**config.mk**
```make
export PLATFORM = ihp-sg13g2
export DESIGN_NAME = uart_rx_core_flat
export DESIGN_NICKNAME = d
export VERILOG_FILES = /design/src/rtl/uart_rx_core_if.sv /design/src/rtl/uart_rx_core.sv /design/src/flat_wrapper.sv
export SDC_FILE = /design/constraint.sdc
export NUM_CORES = 1
export LEC_CHECK = 0
export BUFFER_PORTS_ARGS = -buffer_cell sg13g2_buf_2
export CAP_MARGIN = 20
export CORE_ASPECT_RATIO = 1.25
export CORE_MARGIN = 24
export CORE_UTILIZATION = 40
export CTS_BUF_LIST = sg13g2_buf_4 sg13g2_buf_8
export CTS_CLUSTER_SIZE = 5
export DETAILED_ROUTE_END_ITERATION = 16
export HOLD_SLACK_MARGIN = 0.1
export SLEW_MARGIN = 25
export SYNTH_ARGS = -nofsm -noshare
export SYNTH_HDL_FRONTEND = slang
export SYNTH_SLANG_ARGS = --single-unit
```
**constraint.sdc**
```tcl
create_clock -name clk -period 2.6 [get_ports clk]
set_input_delay 0.26 -clock clk [delete_from_list [all_inputs] [get_ports clk]]
set_output_delay 0.26 -clock clk [all_outputs]
set_load 0.02 [all_outputs]
```
**src/rtl/uart_rx_core_if.sv**
```systemverilog
// Consumer-side handshake bundle for uart_rx_core: received byte, valid/ack and sticky error flags.
// UART_RX_PARITY_EN adds the parity_err flag.
interface uart_rx_core_if;
    logic [7:0] rx_data;
    logic       rx_valid;
    logic       rx_ack;
    logic       err_clr;
    logic       frame_err;
    logic       overrun;
    logic       busy;
`ifdef UART_RX_PARITY_EN
    logic       parity_err;
`endif

    modport master (
`ifdef UART_RX_PARITY_EN
        output parity_err,
`endif
        output rx_data, rx_valid, frame_err, overrun, busy,
        input  rx_ack, err_clr
    );

    modport slave (
`ifdef UART_RX_PARITY_EN
        input  parity_err,
`endif
        input  rx_data, rx_valid, frame_err, overrun, busy,
        output rx_ack, err_clr
    );
endinterface

```
**src/rtl/uart_rx_core.sv**
```systemverilog
// UART receiver: 8N1 mid-bit sampling with a fixed divisor and a one-entry byte buffer.
// Define UART_RX_PARITY_EN for 8E1 frames with a sticky parity_err flag.
module uart_rx_core #(
    parameter int CLKS_PER_BIT = 217,
    parameter int HALF_BIT     = CLKS_PER_BIT / 2
) (
    input  logic           clk,
    input  logic           reset,
    input  logic           uart_rxd,
    uart_rx_core_if.master bus
);
    localparam int CNT_W = $clog2(CLKS_PER_BIT);
    localparam logic [CNT_W-1:0] CNT_LAST = CNT_W'(CLKS_PER_BIT - 1);
    localparam logic [CNT_W-1:0] CNT_HALF = CNT_W'(HALF_BIT - 1);

    typedef enum logic [2:0] {
        ST_IDLE,
        ST_START,
        ST_DATA,
`ifdef UART_RX_PARITY_EN
        ST_PARITY,
`endif
        ST_STOP,
        ST_WAIT_HIGH
    } state_t;

    state_t           state;
    logic [CNT_W-1:0] cnt;
    logic [2:0]       idx;
    logic [7:0]       shift;
    logic             sync1;
    logic             s;

    // Both stages reset high so a reset never looks like a start edge.
    always_ff @(posedge clk) begin
        if (reset) begin
            sync1 <= 1'b1;
            s     <= 1'b1;
        end else begin
            sync1 <= uart_rxd;
            s     <= sync1;
        end
    end

    always_ff @(posedge clk) begin
        if (reset) begin
            state         <= ST_IDLE;
            cnt           <= '0;
            idx           <= '0;
            shift         <= '0;
            bus.rx_data   <= '0;
            bus.rx_valid  <= 1'b0;
            bus.frame_err <= 1'b0;
            bus.overrun   <= 1'b0;
            bus.busy      <= 1'b0;
`ifdef UART_RX_PARITY_EN
            bus.parity_err <= 1'b0;
`endif
        end else begin
            // NOTE: clears are written before the FSM so that a set in the same
            // cycle, being the later non-blocking assignment, takes precedence.
            if (bus.err_clr) begin
                bus.frame_err <= 1'b0;
                bus.overrun   <= 1'b0;
`ifdef UART_RX_PARITY_EN
                bus.parity_err <= 1'b0;
`endif
            end
            if (bus.rx_ack && bus.rx_valid)
                bus.rx_valid <= 1'b0;

            case (state)
                ST_IDLE: begin
                    if (!s) begin
                        state    <= ST_START;
                        cnt      <= '0;
                        bus.busy <= 1'b1;
                    end
                end

                ST_START: begin
                    if (cnt == CNT_HALF) begin
                        cnt <= '0;
                        if (!s) begin
                            state <= ST_DATA;
                            idx   <= '0;
                        end else begin
                            state    <= ST_IDLE;
                            bus.busy <= 1'b0;
                        end
                    end else begin
                        cnt <= cnt + CNT_W'(1);
                    end
                end

                ST_DATA: begin
                    if (cnt == CNT_LAST) begin
                        cnt   <= '0;
                        shift <= {s, shift[7:1]};
                        idx   <= idx + 3'd1;
                        if (idx == 3'd7) begin
`ifdef UART_RX_PARITY_EN
                            state <= ST_PARITY;
`else
                            state <= ST_STOP;
`endif
                        end
                    end else begin
                        cnt <= cnt + CNT_W'(1);
                    end
                end

`ifdef UART_RX_PARITY_EN
                ST_PARITY: begin
                    if (cnt == CNT_LAST) begin
                        cnt   <= '0;
                        state <= ST_STOP;
                        if ((^shift) ^ s)
                            bus.parity_err <= 1'b1;
                    end else begin
                        cnt <= cnt + CNT_W'(1);
                    end
                end
`endif

                ST_STOP: begin
                    if (cnt == CNT_LAST) begin
                        cnt <= '0;
                        if (s) begin
                            // Commit overrides any ack arriving in the same cycle.
                            bus.rx_data  <= shift;
                            bus.rx_valid <= 1'b1;
                            if (bus.rx_valid && !bus.rx_ack)
                                bus.overrun <= 1'b1;
                            state    <= ST_IDLE;
                            bus.busy <= 1'b0;
                        end else begin
                            bus.frame_err <= 1'b1;
                            state         <= ST_WAIT_HIGH;
                        end
                    end else begin
                        cnt <= cnt + CNT_W'(1);
                    end
                end

                ST_WAIT_HIGH: begin
                    if (s) begin
                        state    <= ST_IDLE;
                        bus.busy <= 1'b0;
                    end
                end

                default: begin
                    state    <= ST_IDLE;
                    bus.busy <= 1'b0;
                end
            endcase
        end
    end
endmodule

```
**src/flat_wrapper.sv**
```systemverilog
// flat-port wrapper written by rule: the top's interface ports become plain ports
module uart_rx_core_flat 
#(
    parameter int CLKS_PER_BIT = 217,
    parameter int HALF_BIT     = CLKS_PER_BIT / 2
)
  (clk, reset, uart_rxd, bus_rx_data, bus_rx_valid, bus_frame_err, bus_overrun, bus_busy, bus_rx_ack, bus_err_clr);
  uart_rx_core_if bus_i ();
  input  logic clk;
  input  logic reset;
  input  logic uart_rxd;
  output wire logic [$bits(bus_i.rx_data)-1:0] bus_rx_data;
  output wire logic [$bits(bus_i.rx_valid)-1:0] bus_rx_valid;
  output wire logic [$bits(bus_i.frame_err)-1:0] bus_frame_err;
  output wire logic [$bits(bus_i.overrun)-1:0] bus_overrun;
  output wire logic [$bits(bus_i.busy)-1:0] bus_busy;
  input wire logic [$bits(bus_i.rx_ack)-1:0] bus_rx_ack;
  input wire logic [$bits(bus_i.err_clr)-1:0] bus_err_clr;
  assign bus_rx_data = bus_i.rx_data;
  assign bus_rx_valid = bus_i.rx_valid;
  assign bus_frame_err = bus_i.frame_err;
  assign bus_overrun = bus_i.overrun;
  assign bus_busy = bus_i.busy;
  assign bus_i.rx_ack = bus_rx_ack;
  assign bus_i.err_clr = bus_err_clr;
  uart_rx_core #(.CLKS_PER_BIT(CLKS_PER_BIT), .HALF_BIT(HALF_BIT)) u_core (.clk(clk), .reset(reset), .uart_rxd(uart_rxd), .bus(bus_i));
endmodule
```
== Word-level counts from Yosys, hierarchy flattened ==
Index checks and enable logic that the tools add are counted.

* Bitwise logic cells: 1
* Add/subtract/negate cells: 2
* Mux-type cells: 35
* Reduce and logical (&&, ||, !) cells: 13
* Eq/ne operators: 14

{| class="wikitable"
|+ Operators with widths
! kind !! number
|-
| $mux W3 || 10
|-
| $mux W8 || 3
|-
| $pmux W8 S3 || 1
|-
| $mux W1 || 17
|-
| $pmux W3 S5 || 1
|-
| $ne A2 B1 Y1 const B || 5
|-
| $add A8 B1 Y8 const B || 1
|-
| $eq A8 B7 Y1 const B || 1
|-
| $eq A8 B8 Y1 const B || 1
|-
| $reduce_and A4 Y1 || 2
|-
| $eq A3 B2 Y1 const B || 2
|-
| $eq A3 B3 Y1 const B || 2
|-
| $pmux W3 S2 || 1
|-
| $reduce_and A6 Y1 || 1
|-
| $pmux W1 S5 || 1
|-
| $ne A2 B2 Y1 const B || 2
|-
| $reduce_and A2 Y1 || 2
|-
| $add A3 B1 Y3 const B || 1
|-
| $eq A3 B1 Y1 const B || 1
|-
| $logic_not A3 Y1 || 1
|-
| $reduce_and A3 Y1 || 1
|-
| $reduce_bool A3 Y1 || 1
|-
| $logic_and A1 B1 Y1 || 2
|-
| $mux W2 || 1
|-
| 4 further kinds || 4
|}

* Output and inout port bits: 12
* Flip-flop bits (word level): 36
* Word-level logic and storage cells: 76
* Input port bits: 5

== Logic depth before layout (Yosys ltp) ==
Gate-level depths: netlist of run 1.

* Depth in word-level cells: 6
* Depth in mapped cells: 7
* Depth with buffers taken out: 5

== Least setup slack after synthesis of run 1 ==
No wires, ideal clock.

* Path type: reg2reg
* Start point: reg u_core.cnt[3]
* End point: reg u_core.idx[1]
* Library setup time: 0.134 ns
* Stages on the path, launching flop included: 8
* Required time: 2.466 ns
* Data arrival time: 1.101 ns
* Path buffers: 2
* Clock period less this slack: 1.236 ns
* Setup slack: 1.364 ns
* Cell sequence: dfrbpq_1 > nand3b_1 > buf_4 > nor4_2 > and2_1 > buf_8 > a21oi_2 > nor4_2

* Longest elaborated chain between the ends: 3
* Elaborated cells on any way between the ends: 5
* Those cells by class: 4 x eq/ne; 1 x reduce/logical

{| class="wikitable"
|+ RTL lines
! element !! RTL line !! source
|-
| start, declared || uart_rx_core.sv:28 || <nowiki>logic [CNT_W-1:0] cnt;</nowiki>
|-
| start signal, assigned || uart_rx_core.sv:92 || <nowiki>cnt <= cnt + CNT_W'(1);</nowiki>
|-
| start signal, assigned || uart_rx_core.sv:109 || <nowiki>cnt <= cnt + CNT_W'(1);</nowiki>
|-
| start signal, assigned || uart_rx_core.sv:142 || <nowiki>cnt <= cnt + CNT_W'(1);</nowiki>
|-
| $eq A8 B8 Y1 / $eq A8 B7 Y1 (equally long branches) || uart_rx_core.sv:97, uart_rx_core.sv:82 ||
|-
| $ne A2 B1 Y1 (no source line) || -- ||
|-
| $reduce_and A4 Y1 (no source line) (*) || -- ||
|-
| end signal, assigned || uart_rx_core.sv:100 || <nowiki>idx <= idx + 3'd1;</nowiki>
|-
| end, declared || uart_rx_core.sv:29 || <nowiki>logic [2:0] idx;</nowiki>
|}

Every way passes the cells marked *; elsewhere a longest branch is shown, timed or not.
A chain may end at the register's enable or synchronous reset.

== Final worst setup path of run 1 ==
* Start point: reg u_core.cnt[3]
* End point: reg u_core.shift[3]

* Longest elaborated chain between the ends: 2

{| class="wikitable"
|+ RTL lines
! element !! RTL line !! source
|-
| $eq A8 B8 Y1 || uart_rx_core.sv:97 || <nowiki>if (cnt == CNT_LAST) begin</nowiki>
|-
| $reduce_and A2 Y1 (no source line) || -- ||
|-
| end signal, assigned || uart_rx_core.sv:99 || <nowiki>shift <= {s, shift[7:1]};</nowiki>
|-
| end, declared || uart_rx_core.sv:30 || <nowiki>logic [7:0] shift;</nowiki>
|}

No other way between the ends.

==> results of run 1 <==
[power by group]
part | switching, mW | internal [mW]
clock network | 0.130 | 0.131
registers | 0.00937 | 0.770
logic | 0.0739 | 0.0520
[registers in the layout, summed over array words and instances, names as in the netlist]
signal                count
u_core.bus.busy           1
u_core.bus.frame_err      1
u_core.bus.overrun        1
u_core.bus.rx_data        8
u_core.bus.rx_valid       1
u_core.cnt                8
u_core.idx                3
u_core.s                  1
u_core.shift              8
u_core.state              3
u_core.sync1              1
[routing by layer]
metal	track usage	vias to the layer above	wire length, um
Metal1	-	842	-
Metal2	0.1280	659	3498
Metal3	0.05525	13	2104
Metal4	0	0	89
Metal5	0	-	0
[metrics by stage]
| step | hold WS, ns | power [mW] |
|---|---|---|
| 2_1_floorplan | 0.2653 | 0.8821 |
| 4_1_cts | 0.1988 | 1.174 |
| 3_5_place_dp | 0.2733 | 0.9129 |
| 5_1_grt | 0.1945 | 1.217 |
| 6_report | 0.2025 | 1.167 |
| 3_3_place_gp | 0.2691 | 0.9128 |
[cells by family (layout without fill, tap and decap cells)]
| kind of cell | Yosys count | in the layout |
|---|---|---|
| simple gates | 103 | 103 |
| buf+inv | 20 | 51 |
| flops | 36 | 36 |
| other cells | 1 | 36 |
| compound gates | 45 | 45 |
| mux | 1 | 1 |
| xor+xnor | 6 | 6 |
[layout make-up]
cell class | instances | area [sq um] | area share
clock buffer | 9 | 130.6 | 0.03338
inverter | 10 | 54.43 | 0.01391
clock inverter | 4 | 21.77 | 0.005563
timing repair buffer | 28 | 232.2 | 0.05934
multi-input combinational | 155 | 1450 | 0.3704
sequential | 36 | 1764 | 0.4506
tie | 36 | 261.3 | 0.06676
[path summary, 6_finish.rpt]
kind	to	slack, ns	cells after the start
setup / recovery	u_core.shift[3]$_SDFFE_PP0P_	1.0	7
hold / removal	u_core.sync1$_SDFF_PP1_	0.20	2
setup reg to reg	u_core.shift[3]$_SDFFE_PP0P_	1.0	7
hold reg to reg	u_core.s$_SDFF_PP1_	0.29	1
[cells in the final DEF, fill, tap and decap left out, types with 8 or more instances in the layout]
cell type  count
nand2_1       36
dfrbpq_1      36
o21ai_1       11
buf_4          9
a21oi_1       25
inv_1         14
nor2_1        16
tiehi         36
nor3_1         8
buf_1         12
nand2b_1      11
buf_2         16
==> results.toml, run 1 <==
[power]
peakVddDrop_mv = 2.522
cellPowerDensity_nw_per_um2 = 298.1
p_leak_nw = 265.4

[timing]
rsz0062_at_grt = "no"
fmax_mhz = 624.6
drv_slew = 0
fin_crit_sh = 0.6158
setup_slack_ns = 0.9989
finalHoldViolations = 0
worst_pin_slew_ns = 0.3142
maxSlewHeadroom = 0.8747
finalCriticalPeriod_ns = 1.601
drv_fanout = 0
finClkSkew_ns = 0.004300
fin_setup_tns_ns = 0
setup_viol_count_final = 0

[drt]
drc = 0
firstDrtPassIters = 4
vias_per_cell = 5.446
ant_nets = 0
vias = 1514
finalWirelength_mm = 5.692
wl_per_cell_um = 20.47
dr.first_iter.drc_count = 80

[die]
rows = 26
io-pin-count = 17
nWellTaps = 0
die_y_um = 151.0
coreArea_sq_um = 8067
die_width_um = 130.4
start_util = 0.4211
die_area_sq_um = 19700

[setup_path]
max_stage_delay_ns = 0.30
cp.required_ns = 2.70
cp_max_fo = 8
critPathBufInv = 2
path_cells = "nand3b_1 -> nor4_2 -> buf_1 -> and2_1 -> buf_1 -> nand2_1 -> a21oi_1"
cp_common_cell = "buf_1"
crit_family = "simple AND/OR/NAND/NOR gates"
crit_type = "register to register"
r2r-start = "u_core.cnt[3]$_SDFFE_PP0P_"
crit_path_end_kind = "register"
cp_slowest_cell = "nand3b_1"
start_kind = "register"
critPathLaunch = "u_core.cnt[3]$_SDFFE_PP0P_"
critPathArrivalTime_ns = 1.70

[logic_synthesis]
synth_top_cell_by_area = "dfrbpq_1"
syn_inst = 212
synth_comb_area_leader = "simple AND/OR/NAND/NOR gates"
ys_ff_latch = 36
synth.top_cells.by_count = "dfrbpq_1 (36), nand2_1 (36), a21oi_1 (25)"
yosys_warnings = 1
synthSimpleGateAreaFrac = 0.2676
syn_area_per_cell_sq_um = 16.02
synth.cell_area_sq_um = 3397
muxShareOfSynthArea = 0.005342
synth_top_area_frac = 0.5193
synth_ff_type = "dfrbpq_1"
ys_types = 32
synth_seq_area_share = 0.5193
synth_compound_area_frac = 0.1282
synth_xor_xnor_area_share = 0.02564
synth_area_leaders = "dfrbpq_1 (52%), nand2_1 (7.7%), a21oi_1 (6.7%)"

[layout]
antennaDiodeCount = 0
nets = 281
syn_to_final_growth_pct = 15.22
design_area_sq_um = 3914
drive_gt1_frac = 0.1115
stdcell_count = 278
n_fill_cell = 510
fin_util = 0.4852

[clocking]
clk_latency_ns = 0.22
cts_max_level = 3
cts_buffers = 9
cts_tree = "done"
cts_setup_buffers = 0
cts_resized = 0
cts_root_buf = "buf_4"
hold_buffers = 0
cts_sinks = 36
clk_path_buf_depth = 2
cts.clk_slew.worst_paths_ns = 0.04

[place]
place_area_sq_um = 3761
gp_congestion = 0.4587
hpwl_mm = 4.464
place_inst = 265
pre_cts_ws_ns = 1.030
portBuffers = 16

[global_route]
first_global_vias = 1543
antenna_found_initial = 0
grt_pass1_wl_mm = 9.424
grt_max_degree = 9
grt-ovfl-total = 0
grtUsageTotal = 0.04316

[hold_path]
min_from = "uart_rxd"
hp-class = "input pin to register"

[status]
status = "finished, final reports clean"

[job]
drv_cap = 0
No activity file was read; power rests on OpenSTA's default activity.
==> inputs of run 2 (changes only) <==
Settings changed: ABC_AREA set to 1.
Clock period 2.6 ns to 1.66 ns, I/O delays scaled along.
==> run 2 against run 1 <==
  * Area after synthesis shrank 2.2%
  * Synthesized cell count is 1.4% higher
  * First-iteration DRC count shrank 36%
  * Cell count rose by 1.8%
  * Sequential power rose by 69%
  * Highest routed layer unchanged
==> results.toml, run 2 <==
[status]
status = "finished, final reports clean"

[layout]
fin_util = 0.4857
syn_to_final_growth_pct = 16.55
antennaDiodeCount = 0
drive_gt1_frac = 0.2049
final_cell_mix = "dfrbpq_1 (36), tiehi (36), nand2_1 (29), inv_1 (28), a21oi_1 (25)"
largest_registers = "u_core.bus.rx_data: 8 flops, u_core.cnt: 8 flops, u_core.shift: 8 flops"
nets = 286
n_fill_cell = 505
stdcell_count = 283
design_area_sq_um = 3872

[place]
hpwl_mm = 4.138
gp_congestion = 0.4579
portBuffers = 16
place_area_sq_um = 3703
place_inst = 269
pre_cts_ws_ns = 0.4876

[clocking]
cts.clk_slew.worst_paths_ns = 0.04
cts_tree = "done"
cts_max_level = 3
cts_root_buf = "buf_4"
clk_path_buf_depth = 2
cts_setup_buffers = 0
cts_sinks = 36
cts_buffers = 9
clk_latency_ns = 0.23

[timing]
setup_slack_ns = 0.4693
whs_ns = 0.1206
fmax_mhz = 839.8
worst_pin_slew_ns = 0.1969
setup_viol_count_final = 0
finClkSkew_ns = 0.004264
finalHoldViolations = 0
fin_setup_tns_ns = 0
finalCriticalPeriod_ns = 1.191
drv_fanout = 0
fin_crit_sh = 0.7173
maxSlewHeadroom = 0.9215
drv_slew = 0
rsz0062_at_grt = "no"

[drt]
vias_per_cell = 5.106
drc = 0
firstDrtPassIters = 4
wl_per_cell_um = 18.82
metal3WireLength_mm = 1.996
ant_nets = 0
dr.first_iter.drc_count = 51
vias = 1445
finalWirelength_mm = 5.325
metal4_length_um = 140
metal2_length_mm = 3.187

[logic_synthesis]
muxShareOfSynthArea = 0
synth.top_cells.by_count = "dfrbpq_1 (36), nand2_1 (29), a21oi_1 (25)"
synth_xor_xnor_area_share = 0.004369
synth_comb_area_leader = "simple AND/OR/NAND/NOR gates"
synth_area_leaders = "dfrbpq_1 (53%), a21oi_1 (6.8%), nand2_1 (6.3%)"
synth_top_cell_by_area = "dfrbpq_1"
synth_compound_area_frac = 0.1415
ys_types = 22
synth_most_common_cell = "dfrbpq_1"
synth_top_area_frac = 0.5309
ys_ff_latch = 36
synth_ff_type = "dfrbpq_1"
syn_area_per_cell_sq_um = 15.45
synth_seq_area_share = 0.5309
synth.cell_area_sq_um = 3322
synthSimpleGateAreaFrac = 0.2414
syn_inst = 215
yosys_warnings = 1

[die]
die_y_um = 149.9
rows = 26
io-pin-count = 17
coreArea_sq_um = 7972
nWellTaps = 0
die_area_sq_um = 19410
start_util = 0.4167
die_width_um = 129.5

[setup_path]
max_stage_delay_ns = 0.27
crit_path_end_kind = "register"
critPathBufInv = 4
cp.required_ns = 1.76
cp_max_fo = 8
cp_common_cell = "inv_1"
crit_family = "buffers and inverters"
critPathArrivalTime_ns = 1.29
path_cells = "inv_1 -> nor3_2 -> inv_1 -> nor2_1 -> nand2_2 -> inv_4 -> buf_1 -> o21ai_1 -> a21oi_1"
start_kind = "register"
cp_slowest_cell = "dfrbpq_1"
crit_type = "register to register"

[hold_path]
hp-class = "input pin to register"

[job]
drv_cap = 0

[global_route]
grtUsageTotal = 0.04212
first_global_vias = 1442
grt-ovfl-total = 0
antenna_found_initial = 0
grt_pass1_wl_mm = 8.654
grt_max_degree = 9

[power]
peakVddDrop_mv = 3.800
total_power_mw = 2.226
cellPowerDensity_nw_per_um2 = 575.0
p_leak_nw = 263.8
run 2: cell count changes in the layout (fill, tap and decap cells not counted), moves of 5 or more:
cell	previous run	this run
inv_1	14	28
o21ai_1	11	22
nand2_2	1	11
nor2_2	0	9
nand2_1	36	29
nand2b_1	11	5
a22oi_1	5	0
buf_1	12	7
nor2_1	16	21
run 2: where the power goes:
part           total [mW]  internal, mW  switching, mW
Clock               0.410         0.206          0.204
Sequential           1.32          1.26         0.0569
Combinational       0.501         0.170          0.332
run 2: per-layer routing:
layer	GRT usage	part of all wire
Metal2	0.1151	0.60
Metal3	0.05952	0.37
Metal4	0	0.026
Metal5	0	0
run 2: kinds of logic after synthesis:
family / after synthesis
and+or+nand+nor: 92
AOI/OAI and AO/OA: 50
DFF: 36
buffers and inverters: 35
xor gates and xnor gates: 1
other: 1
run 2: final cells by class:
| type | count | area, sq um | share of cell area |
|---|---|---|---|
| clock buffers | 9 | 130.6 | 0.03374 |
| repair buffers | 24 | 212.3 | 0.05483 |
| clock inverters | 4 | 21.77 | 0.005623 |
| tie cells | 36 | 261.3 | 0.06748 |
| flip-flops and latches | 36 | 1764 | 0.4555 |
| multi-input cells | 143 | 1286 | 0.3322 |
| inverters | 31 | 196.0 | 0.05061 |
run 2: path summary, 6_finish.rpt:
| kind | startpoint | end | slack [ns] | cells after the start |
|---|---|---|---|---|
| setup reg to reg | u_core.state[1]$_SDFFE_PP0P_ | u_core.bus.rx_data[6]$_SDFFE_PP0P_ | 0.47 | 9 |
| setup / recovery | u_core.state[1]$_SDFFE_PP0P_ | u_core.bus.rx_data[6]$_SDFFE_PP0P_ | 0.47 | 9 |
| hold / removal | reset | u_core.bus.frame_err$_SDFF_PP0_ | 0.12 | 2 |
| hold reg to reg | u_core.sync1$_SDFF_PP1_ | u_core.s$_SDFF_PP1_ | 0.26 | 1 |
run 2: repair_timing:
action / 4_1_cts / 5_1_grt
resized for setup: 0 / 0
hold endpoints to repair: 1 / 0
hold buffers: 1 / 0
==> inputs of run 3 (changes only) <==
Clock period 1.66 ns to 1.1 ns, I/O delays scaled along.
==> run 3 against run 2 <==
  * Non-clock buffer count grew 17
  * Design area up 6.3%
  * Clock skew is 0.0011 ns lower
  * Critical path depth fell by 1
  * Die area is the same
  * Count of clock-buffer cells in the layout stayed put
  * Hold slack better by 0.15 ns
  * Combinational power rose by 70%
  * Flip-flop and latch count stayed put
  * Power up 55%
  * Critical path type unchanged
  * Highest routed layer unchanged
==> results.toml, run 3 (synthesis gave the netlist of run 2 again) <==
[status]
status = "finished, final reports clean"

[clocking]
clk_latency_ns = 0.23
cts_buffers = 9
cts_sinks = 36
cts.clk_slew.worst_paths_ns = 0.04
cts_root_buf = "buf_4"
clk_path_buf_depth = 2
cts_max_level = 3
cts_tree = "done"

[die]
nWellTaps = 0
rows = 26
die_area_sq_um = 19410
coreArea_sq_um = 7972
die_width_um = 129.5
die_y_um = 149.9
start_util = 0.4167
io-pin-count = 17

[setup_path]
cp_max_fo = 5
start_kind = "register"
crit_type = "register to register"
cp_slowest_cell = "dfrbpq_1"
max_stage_delay_ns = 0.21
critPathBufInv = 1
cp.required_ns = 1.21
path_cells = "nand2_1 -> nor2_2 -> nand2_2 -> nand2_1 -> nand2_2 -> buf_1 -> nor3_1 -> nor3_2"
rrSetupSlack_ns = 0.07
crit_family = "simple AND/OR/NAND/NOR gates"
critPathArrivalTime_ns = 1.14
crit_path_end_kind = "register"

[drt]
finalWirelength_mm = 5.151
drc = 0
vias = 1510
metal3WireLength_mm = 1.993
metal2_length_mm = 3.053
vias_per_cell = 5.033
metal4_length_um = 103
dr.max_layer_used = "Metal4"
firstDrtPassIters = 4
ant_nets = 0
wl_per_cell_um = 17.17
dr.first_iter.drc_count = 46

[timing]
finalCriticalPeriod_ns = 1.031
finClkSkew_ns = 0.003121
fin_setup_tns_ns = 0
whs_ns = 0.2722
drv_fanout = 0
fmax_mhz = 970.0
drv_slew = 0
rsz0062_at_grt = "yes"
setup_slack_ns = 0.06908
setup_viol_count_final = 0
maxSlewHeadroom = 0.9336
finalHoldViolations = 0
fin_crit_sh = 0.9372
worst_pin_slew_ns = 0.1665

[layout]
drive_gt1_frac = 0.2533
stdcell_count = 300
final_cell_mix = "tiehi (36), dfrbpq_1 (30), nand2_1 (27), inv_1 (26), a21oi_1 (25)"
design_area_sq_um = 4115
n_fill_cell = 488
antennaDiodeCount = 0
largest_registers = "u_core.bus.rx_data: 8 flops, u_core.cnt: 8 flops, u_core.shift: 8 flops"
nets = 303
fin_util = 0.5162
syn_to_final_growth_pct = 23.87
layout_commonest_cell = "tiehi"

[hold_path]
hp-class = "register to register"

[power]
peakVddDrop_mv = 6.100
p_leak_nw = 255.2
total_power_mw = 3.457
cellPowerDensity_nw_per_um2 = 840.1

[place]
place_area_sq_um = 3819
pre_cts_ws_ns = 0.01177
gp_congestion = 0.4578
portBuffers = 16
hpwl_mm = 4.053
place_inst = 277

[global_route]
first_global_vias = 1546
grt_pass1_wl_mm = 8.582
grtUsageTotal = 0.04095
antenna_found_initial = 0
grt_max_degree = 9
grt-ovfl-total = 0

[job]
drv_cap = 0
run 3: changes by cell type in the layout (fill, tap and decap cells not counted), sizes merged:
cell and change:
buf +14, dlygate4sd3 +3
run 3: area by class of cell:
cell class                      count  area [sq um]  area share
Timing Repair Buffer               41         430.0      0.1045
Clock buffer                        9         130.6     0.03175
Multi-Input combinational cell    143          1297      0.3153
Clock inverter                      4         21.77    0.005291
Sequential cell                    36          1774      0.4312
Tie cell                           36         261.3     0.06349
Inverter                           31         199.6     0.04850
run 3: per-layer routing:
| metal | vias up | track usage |
|---|---|---|
| Metal1 | 848 | - |
| Metal2 | 639 | 0.1108 |
| Metal3 | 23 | 0.05877 |
| Metal4 | 0 | 0 |
| Metal5 | - | 0 |
run 3: worst reg2reg max path, stage delays in order (launching register included):
cell and delay, ns:
dfrbpq_1 0.21, nand2_1 0.09, nor2_2 0.07, nand2_2 0.10, nand2_1 0.07, nand2_2 0.09, buf_1 0.10, nor3_1 0.13
nor3_2 0.06
run 3: path summary, 6_finish.rpt:
kind,startpoint,to,cells past startpoint
worst max register to register,u_core.cnt[6]$_SDFFE_PP0P_,u_core.state[0]$_SDFFE_PP0P_,8
worst min-delay path,u_core.sync1$_SDFF_PP1_,u_core.s$_SDFF_PP1_,1
worst min register to register,u_core.sync1$_SDFF_PP1_,u_core.s$_SDFF_PP1_,1
worst max-delay path,u_core.cnt[6]$_SDFFE_PP0P_,u_core.state[0]$_SDFFE_PP0P_,8
run 3: where the power goes:
| part | total, mW | switching, mW | internal (mW) |
|---|---|---|---|
| logic | 0.850 | 0.529 | 0.321 |
| clock network | 0.615 | 0.305 | 0.310 |
| registers | 1.99 | 0.0776 | 1.91 |
run 3: timing repair:
item                                   in CTS  in global routing
pin swaps                                   0                  3
hold buffers                                4                  0
setup buffers                               0                  6
resized for setup                           1                 13
setup endpoints to repair                   2                 19
endpoints found under the hold margin       7                  0
